$ cat config.mk
export PLATFORM = asap7
export DESIGN_NAME = fetch_unit
export DESIGN_NICKNAME = d
export VERILOG_FILES = /design/src/rtl/riscv_pkg.sv /design/src/rtl/fetch_fifo.sv /design/src/rtl/fetch_unit.sv
export SDC_FILE = /design/constraint.sdc
export NUM_CORES = 1
export LEC_CHECK = 0
export ABC_AREA = 1
export BUFFER_PORTS_ARGS = -buffer_cell BUFx2_ASAP7_75t_R
export CAP_MARGIN = 5
export CELL_PAD_IN_SITES_DETAIL_PLACEMENT = 0
export CELL_PAD_IN_SITES_GLOBAL_PLACEMENT = 1
export CORE_ASPECT_RATIO = 2
export CORE_UTILIZATION = 43
export CORNER = WC
export DETAILED_ROUTE_END_ITERATION = 10
export PLACE_DENSITY_LB_ADDON = 0.1
export SLEW_MARGIN = 15
export SYNTH_ARGS = -nofsm -noshare
export SYNTH_HDL_FRONTEND = slang
export SYNTH_SLANG_ARGS = --single-unit
$ cat constraint.sdc
# times in ps, capacitances in fF
create_clock -name i_clk -period 470 [get_ports i_clk]
set_clock_uncertainty 15 [all_clocks]
set_input_delay 141 -clock i_clk [delete_from_list [all_inputs] [get_ports i_clk]]
set_output_delay 141 -clock i_clk [all_outputs]
set_load 0.5 [all_outputs]
$ cat src/rtl/riscv_pkg.sv
// Shared core constants and the layout of one instruction-buffer entry.
package riscv_pkg;

    localparam int              XLEN     = 32;
    localparam logic [XLEN-1:0] RESET_PC = 32'h0000_0000;
    localparam logic [31:0]     INSTR_NOP = 32'h0000_0013;

    typedef struct packed {
        logic [XLEN-1:0] pc;
        logic [31:0]     instr;
    } fetch_entry_t;

    localparam int FETCH_ENTRY_W = $bits(fetch_entry_t);

endpackage

$ cat src/rtl/fetch_fifo.sv
// Instruction buffer between the memory response path and decode.
// The head is read straight out of flops, so it has no combinational path from push.
module fetch_fifo
    import riscv_pkg::*;
#(
    parameter int WIDTH = FETCH_ENTRY_W,
    parameter int DEPTH = 4
) (
    input  logic                   i_clk,
    input  logic                   i_reset_n,
    input  logic                   push,
    input  logic [WIDTH-1:0]       push_data,
    input  logic                   pop,
    input  logic                   flush,
    output logic                   full,
    output logic                   empty,
    output logic [$clog2(DEPTH):0] count,
    output logic [WIDTH-1:0]       head
);

    localparam int AW = $clog2(DEPTH);
    localparam int CW = AW + 1;

    logic [WIDTH-1:0] mem [DEPTH];
    logic [AW-1:0]    rd_ptr;
    logic [AW-1:0]    wr_ptr;
    logic             do_push;
    logic             do_pop;

    assign do_pop  = pop && !empty;
    assign do_push = push && (!full || do_pop);

    // Pointers wrap naturally because DEPTH is a power of two.
    always_ff @(posedge i_clk) begin
        if (!i_reset_n) begin
            rd_ptr <= '0;
            wr_ptr <= '0;
            count  <= '0;
            for (int i = 0; i < DEPTH; i++) begin
                mem[i] <= '0;
            end
        end else if (flush) begin
            rd_ptr <= '0;
            wr_ptr <= '0;
            count  <= '0;
        end else begin
            if (do_push) begin
                mem[wr_ptr] <= push_data;
                wr_ptr      <= wr_ptr + 1'b1;
            end
            if (do_pop) begin
                rd_ptr <= rd_ptr + 1'b1;
            end
            if (do_push && !do_pop) begin
                count <= count + 1'b1;
            end else if (!do_push && do_pop) begin
                count <= count - 1'b1;
            end
        end
    end

    assign full  = (count == CW'(DEPTH));
    assign empty = (count == '0);
    assign head  = mem[rd_ptr];

endmodule

$ cat src/rtl/fetch_unit.sv
// Fetch stage: owns the PC, issues credit-gated memory requests and buffers
// returned instructions for decode; redirects flush and drop in-flight responses.
module fetch_unit #(
    parameter int              XLEN       = riscv_pkg::XLEN,
    parameter logic [XLEN-1:0] RESET_PC   = riscv_pkg::RESET_PC,
    parameter int              FIFO_DEPTH = 4
) (
    input  logic            i_clk,
    input  logic            i_reset_n,
    input  logic            i_redirect,
    input  logic [XLEN-1:0] i_redirect_pc,
    output logic            o_imem_req_valid,
    input  logic            i_imem_req_ready,
    output logic [XLEN-1:0] o_imem_req_addr,
    input  logic            i_imem_rsp_valid,
    input  logic [31:0]     i_imem_rsp_data,
    output logic            o_instr_valid,
    input  logic            i_instr_ready,
    output logic [31:0]     o_instr,
    output logic [XLEN-1:0] o_instr_pc
);

    localparam int CW = $clog2(FIFO_DEPTH) + 1;
    localparam int EW = XLEN + 32;

    logic [XLEN-1:0] fetch_pc;
    logic [XLEN-1:0] rsp_pc;
    logic [XLEN-1:0] redirect_pc_aligned;
    logic [CW-1:0]   outstanding;
    logic [CW-1:0]   outstanding_dec;
    logic [CW-1:0]   discard;
    logic [CW-1:0]   fifo_count;
    logic [CW:0]     credit_used;
    logic            run;
    logic            req_fire;
    logic            fifo_push;
    logic            fifo_pop;
    logic            fifo_full;
    logic            fifo_empty;
    logic [EW-1:0]   fifo_head;

    // Requests in flight plus buffered entries never exceed the buffer size,
    // so every response always has a slot waiting for it.
    assign credit_used      = {1'b0, outstanding} + {1'b0, fifo_count};
    assign o_imem_req_valid = run && !i_redirect && (credit_used < (CW+1)'(FIFO_DEPTH));
    assign o_imem_req_addr  = fetch_pc;
    assign req_fire         = o_imem_req_valid && i_imem_req_ready;

    assign outstanding_dec     = outstanding - CW'(i_imem_rsp_valid);
    assign redirect_pc_aligned = i_redirect_pc & ~XLEN'(3);

    assign fifo_push = i_imem_rsp_valid && !i_redirect && (discard == '0);
    assign fifo_pop  = o_instr_valid && i_instr_ready;

    always_ff @(posedge i_clk) begin
        if (!i_reset_n) begin
            run         <= 1'b0;
            fetch_pc    <= RESET_PC;
            rsp_pc      <= RESET_PC;
            outstanding <= '0;
            discard     <= '0;
        end else begin
            run         <= 1'b1;
            outstanding <= outstanding_dec + CW'(req_fire);
            if (i_redirect) begin
                // Everything still in flight after this cycle belongs to the old path.
                fetch_pc <= redirect_pc_aligned;
                rsp_pc   <= redirect_pc_aligned;
                discard  <= outstanding_dec;
            end else begin
                if (req_fire) begin
                    fetch_pc <= fetch_pc + XLEN'(4);
                end
                if (fifo_push) begin
                    rsp_pc <= rsp_pc + XLEN'(4);
                end
                if (i_imem_rsp_valid && (discard != '0)) begin
                    discard <= discard - 1'b1;
                end
            end
        end
    end

    fetch_fifo #(
        .WIDTH (EW),
        .DEPTH (FIFO_DEPTH)
    ) u_fifo (
        .i_clk     (i_clk),
        .i_reset_n (i_reset_n),
        .push      (fifo_push),
        .push_data ({rsp_pc, i_imem_rsp_data}),
        .pop       (fifo_pop),
        .flush     (i_redirect),
        .full      (fifo_full),
        .empty     (fifo_empty),
        .count     (fifo_count),
        .head      (fifo_head)
    );

    assign o_instr_valid = !fifo_empty;
    assign o_instr       = fifo_head[31:0];
    assign o_instr_pc    = fifo_head[EW-1:32];

    a_no_overflow : assert property (@(posedge i_clk) disable iff (!i_reset_n)
        !(fifo_push && fifo_full && !fifo_pop));

    a_counters : assert property (@(posedge i_clk) disable iff (!i_reset_n)
        (discard <= outstanding) && (outstanding <= CW'(FIFO_DEPTH)));

endmodule

==> run metrics, run 1 <==
number of different library cells in the post-synthesis netlist 34; number of top-level design ports 168; placed wire-length estimate 4590 um; critical setup path kind flip-flop to primary output; worst endpoint data arrival time 471 ps; clock tree from TritonCTS built; DRC violations left 0; share of total power in sequential cells 50.4%; count of pins over their slew limit 0; switching share of total power 26.8%; clock insertion delay at the later pin of the skew report 129 ps; R2R Setup Slk -24 ps; area of the die 692 um^2; Max stage delay on crit path 113 ps; sort of element at the start of the critical path flip-flop; Min-Delay Path Class primary input to flip-flop; final critical-path required period 627 ps; sequential area share after synthesis 37.5%; leakage component of the power 3.98 uW; per-cell via count in the routed design 7.22; area of the core region 581 um^2; via count 17806; overflow left after global routing 0; maximum level of the CTS H-tree 1; Port Buf Inserts 161; largest net degree at the start of global routing 40; detailed-route wire length per cell 2.60 um; violations in the final reports setup timing; minimum setup slack in the final design -157 ps; Top FF cell, synth DFFHQNx1; vias in the first global route 17054; first-pass iteration count of the detailed router 4; Max VDD drop 2.41 mV; number of flip-flops and latches in the synthesized netlist 324; Cells after DPL 2382; effective utilization at floorplan 43.3%; Worst R2R Start u_fifo.count[1]; Final Hold Viols 0; data required time at the worst endpoint 314 ps; most common cell type on the critical path BUFx12f; power per cell area 4690 nW/um^2; highest-count cells in the layout ignoring fill and taps DFFHQNx1 (322), AO21x1 (269), INVx1 (247), BUFx2 (222), NAND2x1 (181); Clk pwr share 33.8%; # clock sinks 324; dominant cell type by area after synthesis DFFHQNx1; fill cell count 3156; Max-Cap Viols 0; horizontal extent of the die 19.1 um; setup violation total in the final timing report 153; fraction of power consumed by combinational cells 15.8%; total number of yosys warnings 1; net switching power 363 uW; area occupied by registers 94.5 um^2; cell count after synthesis 1986; largest driver fanout on the critical path 12; Worst slew margin 44.2%; async set-or-reset flop fraction in the synthesized netlist 0%; cell with the largest stage delay on the worst path DFFHQNx3; Final Power 1360 uW; critical hold path startpoint i_imem_rsp_data[30]; clock edge transition at the registers on the reported setup and hold paths 28 ps; global-route wire length before repair 9490 um; post-synthesis average cell area 0.127 um^2; number of buffers created by CTS 18; post-layout util 49.8%; layout net count 2273; Worst Hold Path EP u_fifo.mem[1][30]; Area Growth Syn to Fin 14.8%; number of antenna diodes 0; part of the cycle the worst path needs 133%; number of cells traversed by the worst hold path 3; DRC violation total after the first TritonRoute iteration 313; internal portion of total power 989 uW; cells along the critical path BUFx12f -> BUFx12f -> BUFx12f -> AO21x1 -> AO21x1 -> NAND2x1 -> BUFx3; post-route antenna net violation count 0; most common library cell in the layout ignoring fill and taps DFFHQNx1; final routed wirelength across all metal layers 6430 um; fraction of layout cells with a size suffix above 1 26.9%; hold_buf cts 0; Area contributors post-synth DFFHQNx1 (38%), AO21x1 (9.4%), OAI22x1 (7.2%), NAND2x1 (6.3%), NAND3x1 (5.4%); actual transition at the worst max-transition pin 178 ps; placer's final routability congestion estimate 0.561; Non-Filler Instances 2467; FF-to-FF path depth 12; unrepaired setup endpoints after global routing yes; die height 36.2 um; clock buffer depth 3; FMAX 1.59 GHz; number of cell rows 126; CP endpoint kind primary output; area of combinational cells with multiple inputs 132 um^2; Yosys top cell area share 37.5%; library cell used as clock root buffer BUFx8; run status finished with violations; endpoint of the lowest-slack register-to-register path u_fifo.mem[1][29]; Tot GR Track Use 10.9%; synthesized area 252 um^2
## how the worst max path moves through the flow
stage | slack, ps | endpoint | cells past startpoint
6_report | -157 | o_instr[3] | 7
5_1_grt | -171 | o_instr[4] | 7
4_1_cts | -159 | o_instr_pc[21] | 5
3_5_place_dp | -49 | u_fifo.mem[1][31] | 9
3_3_place_gp | -48 | u_fifo.mem[1][24] | 9
2_1_floorplan | 0.06 | u_fifo.mem[2][10] | 8
## through the flow
stage                     instance area, um^2  TNS [ps]  hold slack (ps)  setup slack (ps)
after CTS                                 284     -9463             38.7              -159
after global placement                    272    -11676             59.7             -47.6
after detailed placement                  272    -11817             60.4             -49.0
final                                     289    -10111             44.7              -157
after floorplan                           252         0             58.2            0.0553
after global routing                      289    -12722             38.6              -171
## critical path: cells and delay by family (launching register included)
family	cells	cell delay, ps
buffers and inverters	4	131
AND/OR/NAND/NOR	1	21
AO/OA/AOI/OAI	2	68
flip-flops	1	113
## sequential cells by signal, summed over array words and instances (netlist names), named ones only
name and cells:
discard 3, o_imem_req_addr 30, outstanding 3, rsp_pc 30, run 1, u_fifo.count 3
u_fifo.mem 248, u_fifo.rd_ptr 2, u_fifo.wr_ptr 2
## area by class of cell
cell class | instances | share of cell area [%]
well taps | 252 | 2.54
clock inverters | 8 | 0.242
inverters | 257 | 4.03
repair buffers | 363 | 12.5
flip-flops and latches | 324 | 32.7
clock buffers | 24 | 2.21
multi-input cells | 1235 | 45.7
tie cells | 4 | 0.0606
## per-layer routing
metal	wire length (um)	up-vias	track usage, %
M1	-	7031	-
M2	2270	10008	21.8
M3	3690	688	26.7
M4	348	79	1.42
M5	113	0	1.74
M6	0	0	0
M7	0	-	0
## timing repair
action                                  in CTS  in global routing
endpoints found under the setup margin      74                261
gates resized for setup                     82                 55
pin swaps                                   14                 35
endpoints found under the hold margin        0                  0
gates cloned                                 1                  8
setup buffers                               25                 21
## logic make-up after synthesis
group           after synthesis  share of synthesized area (%)
compound gates              685                           29.6
simple gates                534                           21.7
buf+inv                     426                           10.0
flops                       324                           37.5
xor+xnor                     16                           1.02
other cells                   1                         0.0174
## power by group through the flow
stage | Clock, uW | Sequential [uW] | Combinational, uW
floorplan | 0 | 700 | 151
global placement | 0 | 706 | 200
detailed placement | 0 | 706 | 200
CTS | 466 | 683 | 209
global route | 484 | 683 | 225
finish | 458 | 682 | 214
## synthesized netlist by cell type, types with 3 or more instances
master    instances
BUFx2           136
AO21x2           60
AND2x2           44
OA21x2           43
NAND3x1          84
NAND2x1         181
AOI21x1          83
OA211x2           3
DFFHQNx1        324
XOR2x2           14
OR2x2             8
INVx1           253
AND3x1           16
NAND2x2           4
AND4x1           62
OR3x1            16
NOR2x1          110
BUFx6f           19
AO31x2            3
OAI21x1          99
BUFx3            14
OAI22x1         124
NOR2x2            4
AO21x1          269
No activity file was read; power rests on OpenSTA's default activity.
==> run 2, diff against run 1 <==
--- a/config.mk
+++ b/config.mk
@@ -6,7 +6,7 @@
 export NUM_CORES = 1
 export LEC_CHECK = 0
 export ABC_AREA = 1
-export BUFFER_PORTS_ARGS = -buffer_cell BUFx2_ASAP7_75t_R
+export BUFFER_PORTS_ARGS = -buffer_cell BUFx4_ASAP7_75t_R
 export CAP_MARGIN = 5
 export CELL_PAD_IN_SITES_DETAIL_PLACEMENT = 0
 export CELL_PAD_IN_SITES_GLOBAL_PLACEMENT = 1
==> run metrics, run 2 (synthesis results as in run 1) <==
share of total power in sequential cells 49.4% (-1.0 points); leakage component of the power 4.08 uW (+2.3%); most flop-heavy register u_fifo.mem; Max-Cap Viols 0 (unchanged); internal portion of total power 1010 uW (+2.6%); R2R Setup Slk -11 ps (+13 ps); clock tree from TritonCTS built; most common library cell in the layout ignoring fill and taps DFFHQNx1; count of pins over their slew limit 0 (unchanged); DRC violations left 0 (unchanged); library cell used as clock root buffer BUFx8; worst endpoint data arrival time 477 ps (+6 ps); Tot GR Track Use 11.0% (+0.16 points); fraction of layout cells with a size suffix above 1 26.0% (-0.90 points); CP endpoint kind primary output; layout net count 2246 (-1.2%); part of the cycle the worst path needs 135% (+1.4 points); number of cell rows 126 (unchanged); number of buffers created by CTS 18 (unchanged); Cells after DPL 2378 (-0.17%); most common cell type on the critical path AO21x1; endpoint of the worst setup timing path o_instr_pc[20]; vias in the first global route 17033 (-0.12%); hold_buf cts 0 (unchanged); cells along the critical path BUFx6f -> AO21x1 -> AO21x1 -> NAND2x1 -> BUFx4; critical setup path kind flip-flop to primary output; net switching power 362 uW (-0.20%); smallest hold slack 53.8 ps (+9.06 ps); minimum setup slack in the final design -163 ps (-6.35 ps); placed wire-length estimate 4510 um (-1.6%); switching share of total power 26.2% (-0.54 points); placer's final routability congestion estimate 0.566 (+0.96%); Non-Filler Instances 2440 (-1.1%); clock edge transition at the registers on the reported setup and hold paths 34 ps (+6 ps); # clock sinks 324 (unchanged); effective utilization at floorplan 43.3% (unchanged); largest driver fanout on the critical path 26 (+14); Worst slew margin 41.1% (-3.2 points); Area Growth Syn to Fin 15.5%; largest net degree at the start of global routing 48 (+20%); final routed wirelength across all metal layers 6400 um (-0.34%); run status finished with violations; clock buffer depth 3 (unchanged); Max stage delay on crit path 133 ps (+20 ps); actual transition at the worst max-transition pin 189 ps (+10.1 ps); area of the core region 581 um^2 (unchanged); setup violation total in the final timing report 104 (-32%); first-pass iteration count of the detailed router 5 (+1); horizontal extent of the die 19.1 um (unchanged); area of the die 692 um^2 (unchanged); via count 17678 (-0.72%); power per cell area 4750 nW/um^2 (+1.2%); worst setup slack after placement -45.8 ps (+3.12 ps); final critical-path required period 633 ps (+6.35 ps); unrepaired setup endpoints after global routing yes; DRC violation total after the first TritonRoute iteration 278 (-11%); FMAX 1.58 GHz (-1.0%); per-cell via count in the routed design 7.25 (+0.38%); Min-Delay Path Class primary input to flip-flop; die height 36.2 um (unchanged); Worst R2R Start u_fifo.count[0]; post-route antenna net violation count 0 (unchanged); highest-count cells in the layout ignoring fill and taps DFFHQNx1 (322), AO21x1 (269), INVx1 (247), NAND2x1 (180), BUFx4 (152); clock insertion delay at the later pin of the skew report 129 ps (about the same); FF-to-FF path depth 10 (-2); data required time at the worst endpoint 314 ps (about the same); number of top-level design ports 168 (unchanged); maximum level of the CTS H-tree 1 (unchanged); Clk pwr share 34.6% (+0.8 points); Port Buf Inserts 161 (unchanged); sort of element at the start of the critical path flip-flop; detailed-route wire length per cell 2.62 um (+0.76%); endpoint of the lowest-slack register-to-register path u_fifo.mem[3][45]; max reg flops 248 (unchanged); Final Hold Viols 0 (unchanged); violations in the final reports setup timing; fraction of power consumed by combinational cells 16.0% (+0.2 points); Max VDD drop 3.10 mV (+29%); overflow left after global routing 0 (unchanged); global-route wire length before repair 9590 um (+1.1%); cell with the largest stage delay on the worst path DFFHQNx3; number of antenna diodes 0 (unchanged)
run 2: metal layers:
layer / GRT usage, % / up-vias / wire length (um)
M1: - / 6977 / -
M2: 22.3 / 9894 / 2250
M3: 26.8 / 726 / 3650
M4: 1.61 / 81 / 386
M5: 1.71 / 0 / 119
M6: 0 / 0 / 0
M7: 0 / - / 0
run 2: power by group through the flow:
stage          registers [uW]  clock network [uW]  logic (uW)
6_report                  682                 477         221
5_1_grt                   682                 502         232
4_1_cts                   682                 481         222
3_5_place_dp              706                   0         211
3_3_place_gp              705                   0         210
2_1_floorplan             700                   0         151
run 2: worst min-delay path by stage:
stage | startpoint | end | slack [ps] | cells after the start
after floorplan | u_fifo.mem[0][34] | u_fifo.mem[0][34] | 58 | 1
after global placement | u_fifo.mem[0][56] | u_fifo.mem[0][56] | 60 | 1
after detailed placement | u_fifo.mem[0][20] | u_fifo.mem[0][20] | 60 | 1
after CTS | i_imem_rsp_data[10] | u_fifo.mem[0][10] | 51 | 3
after global routing | i_imem_rsp_data[15] | u_fifo.mem[3][15] | 48 | 3
final | i_imem_rsp_data[12] | u_fifo.mem[3][12] | 54 | 3
run 2: layout make-up:
cell class	count	area, um^2
Clock buffer	28	7.03
Clock inverter	4	0.875
Fill cell	3027	290
Inverter	257	11.9
Multi-Input combinational cell	1235	132
Sequential cell	324	94.5
Tap cell	252	7.35
Tie cell	4	0.175
Timing Repair Buffer	335	36.9
Timing Repair inverter	1	0.0875
run 2: critical path: cells and delay by family (launching register included):
| kind | cells | cell delay [ps] |
|---|---|---|
| AOI/OAI and AO/OA | 2 | 80 |
| buffers and inverters | 2 | 102 |
| DFF | 1 | 133 |
| and+or+nand+nor | 1 | 26 |
run 2: what timing repair did:
item	4_1_cts	5_1_grt
hold endpoints to repair	0	0
setup endpoints to repair	79	340
setup buffers	21	1
gates resized for setup	56	40
cloned	5	4
pin swaps	4	12
run 2: per-stage QoR:
| stage | util [%] | total power [uW] | setup TNS (ps) | area [um^2] |
|---|---|---|---|---|
| 2_1_floorplan | - | 851 | 0 | 252 |
| 6_report | 50.1 | 1380 | -9715 | 291 |
| 3_3_place_gp | 47.5 | 916 | -9418 | 276 |
| 4_1_cts | 49.7 | 1380 | -10314 | 288 |
| 3_5_place_dp | 47.5 | 917 | -10122 | 276 |
| 5_1_grt | 50.1 | 1420 | -12841 | 291 |
==> run 3, diff against run 2 <==
--- a/config.mk
+++ b/config.mk
@@ -5,14 +5,15 @@
 export SDC_FILE = /design/constraint.sdc
 export NUM_CORES = 1
 export LEC_CHECK = 0
-export ABC_AREA = 1
+export ABC_AREA = 0
 export BUFFER_PORTS_ARGS = -buffer_cell BUFx4_ASAP7_75t_R
-export CAP_MARGIN = 5
+export CAP_MARGIN = 20
 export CELL_PAD_IN_SITES_DETAIL_PLACEMENT = 0
 export CELL_PAD_IN_SITES_GLOBAL_PLACEMENT = 1
 export CORE_ASPECT_RATIO = 2
 export CORE_UTILIZATION = 43
 export CORNER = WC
+export CTS_CLUSTER_SIZE = 10
 export DETAILED_ROUTE_END_ITERATION = 10
 export PLACE_DENSITY_LB_ADDON = 0.1
 export SLEW_MARGIN = 15
==> run metrics, run 3 <==
first-pass iteration count of the detailed router 4 (-1); area of the core region 551 um^2 (-5.2%); DRC violation total after the first TritonRoute iteration 468 (+68%); commonest cells in the netlist DFFHQNx1 (324), AO21x1 (245), INVx1 (242); smallest hold slack 43.8 ps (-9.91 ps); DRC violations left 0 (unchanged); global-route wire length before repair 8760 um (-8.7%); Area contributors post-synth DFFHQNx1 (40%), AO21x1 (9.0%), OAI21x1 (5.3%), AND3x1 (5.0%), BUFx2 (4.7%); max reg flops 248 (unchanged); number of different library cells in the post-synthesis netlist 42 (+24%); sequential area share after synthesis 39.6% (+2.1 points); Min-Delay Path Class primary input to flip-flop; layout net count 2213 (-1.5%); dominant cell type by area after synthesis DFFHQNx1; largest net degree at the start of global routing 105 (+120%); fraction of layout cells with a size suffix above 1 30.2% (+4.2 points); part of the cycle the worst path needs 136% (+0.78 points); per-cell via count in the routed design 7.41 (+2.3%); overflow left after global routing 0 (unchanged); maximum level of the CTS H-tree 2 (+1); run status finished with violations; FF-to-FF path depth 5 (-5); Worst Hold Path EP rsp_pc[9]; horizontal extent of the die 18.6 um (-2.4%); synthesized area 238 um^2 (-5.3%); async set-or-reset flop fraction in the synthesized netlist 0% (unchanged); sort of element at the start of the critical path flip-flop; post-layout util 51.2% (+1.1 points); setup violation total in the final timing report 67 (-36%); number of buffers created by CTS 38 (+20); R2R Setup Slk -18 ps (-7 ps); placed wire-length estimate 3840 um (-15%); count of pins over their slew limit 0 (unchanged); CP endpoint kind primary output; Tot GR Track Use 10.5% (-0.50 points); vias in the first global route 15936 (-6.4%); minimum setup slack in the final design -167 ps (-3.64 ps); Port Buf Inserts 161 (unchanged); area of the die 658 um^2 (-4.9%); leakage component of the power 4.11 uW (+0.94%); M2 wire length 2380 um (+5.8%); via count 17781 (+0.58%); effective utilization at floorplan 43.3% (-0.048 points); number of flip-flops and latches in the synthesized netlist 324 (unchanged); M4 routed WL 455 um (+18%); largest driver fanout on the critical path 23 (-12%); library cell with the highest instance count after synthesis DFFHQNx1; worst endpoint data arrival time 481 ps (+4 ps); number of top-level design ports 168 (unchanged); Final Hold Viols 0 (unchanged); post-synthesis average cell area 0.124 um^2 (-2.0%); Area Growth Syn to Fin 18.2%; actual transition at the worst max-transition pin 203 ps (+14.4 ps); endpoint of the lowest-slack register-to-register path o_imem_req_addr[31]; number of cell rows 123 (-2.4%); die height 35.3 um (-2.5%); library cell used as clock root buffer BUFx8; final routed wirelength across all metal layers 5850 um (-8.7%); Max-Cap Viols 0 (unchanged); setup TNS -9811 ps (-96.4 ps); worst setup slack after placement -60.5 ps (-14.6 ps); placer's final routability congestion estimate 0.561 (-0.83%); Top FF cell, synth DFFHQNx1; data required time at the worst endpoint 314 ps (about the same); detailed-routed wire length on M3 2870 um (-22%); detailed-route wire length per cell 2.44 um (-7.1%); Max VDD drop 4.83 mV (+56%); highest-count cells in the layout ignoring fill and taps DFFHQNx1 (322), AO21x1 (245), INVx1 (224), BUFx4 (141), AND3x1 (134); most common library cell in the layout ignoring fill and taps DFFHQNx1; final critical-path required period 637 ps (+3.64 ps); critical hold path startpoint i_redirect_pc[9]; clock tree from TritonCTS built; clock edge transition at the registers on the reported setup and hold paths 16 ps (-18 ps); total number of yosys warnings 1 (unchanged); cell count after synthesis 1919 (-3.4%); violations in the final reports setup timing; Worst slew margin 36.6% (-4.5 points); number of cells traversed by the worst hold path 3 (unchanged); post-route antenna net violation count 0 (unchanged); Worst R2R Start o_imem_req_addr[5]; clock insertion delay at the later pin of the skew report 130 ps (about the same); critical setup path kind flip-flop to primary output; power per cell area 5470 nW/um^2 (+15%); clock buffer depth 3 (unchanged); Yosys top cell area share 39.6% (+2.1 points); FMAX 1.57 GHz (-0.57%); fill cell count 3003 (-0.79%); unrepaired setup endpoints after global routing yes; most flop-heavy register u_fifo.mem; # clock sinks 324 (unchanged); number of antenna diodes 0 (unchanged)
run 3: changes by cell type after synthesis, sizes merged, moves of 29 or more:
cell / before / now
OAI22: 124 / 22
NAND3: 85 / 1
OR3: 16 / 126
AO21: 329 / 245
OA211: 3 / 77
AND4: 62 / 7
AND3: 18 / 136
NAND2: 185 / 87
AO22: 0 / 52
OR4: 0 / 29
BUF: 169 / 199
AOI21: 83 / 12
NOR2: 114 / 81
run 3: layout make-up:
class,count,area (um^2),area share (%)
flip-flops and latches,324,94.5,33.5
tie cells,4,0.175,0.0621
inverters,242,10.9,3.89
repair buffers,379,38.9,13.8
clock inverters,2,0.248,0.0880
clock buffers,47,12.4,4.39
multi-input cells,1154,117,41.7
well taps,246,7.17,2.55
run 3: cell families after synthesis:
family                 synth area share (%)
AO/OA/AOI/OAI                          26.7
AND/OR/NAND/NOR                        21.1
XOR/XNOR                               1.08
flip-flops                             39.6
other                                0.0184
buffers and inverters                  11.5
run 3: how the worst max path moves through the flow:
stage | start | end | slack [ps] | cells after the start
final | flip-flop | o_instr_pc[23] | -167 | 5
after global routing | flip-flop | o_instr[3] | -182 | 5
after CTS | flip-flop | o_instr[18] | -170 | 5
after detailed placement | i_imem_rsp_valid | u_fifo.mem[2][8] | -60 | 6
after global placement | i_imem_rsp_valid | u_fifo.mem[2][7] | -61 | 6
after floorplan | i_imem_rsp_valid | u_fifo.mem[1][46] | -31 | 9
run 3: stage by stage:
step                instances  total power, uW  instance area, um^2
CTS                      2379             1550                  278
global placement         2307              860                  262
global route             2398             1580                  282
floorplan                1922              811                  241
detailed placement       2307              860                  262
finish                   2398             1540                  282
run 3: metal layers:
layer | GRT usage (%) | part of all wire [%] | up-vias
M5 | 2.21 | 2.6 | 0
M1 | - | - | 7004
M2 | 25.1 | 41 | 9776
M6 | 0 | 0 | 0
M4 | 2.37 | 7.8 | 125
M3 | 21.6 | 49 | 876
M7 | 0 | 0 | -
run 3: what timing repair did:
action / 4_1_cts / 5_1_grt
gates resized for setup: 33 / 75
pin swaps: 15 / 25
hold buffers: 0 / 0
cloned: 1 / 1
setup buffers: 22 / 17
setup endpoints to repair: 96 / 188
run 3: power by group:
part           internal, uW  switching [uW]
clock                   429             261
sequential              670            8.65
combinational          85.0            85.5
run 3: critical path, cell delays in order (launching register included):
cell      delay [ps]
DFFHQNx3         122
BUFx6f            50
BUFx12f           37
OA211x2           54
AO21x1            37
BUFx4             41
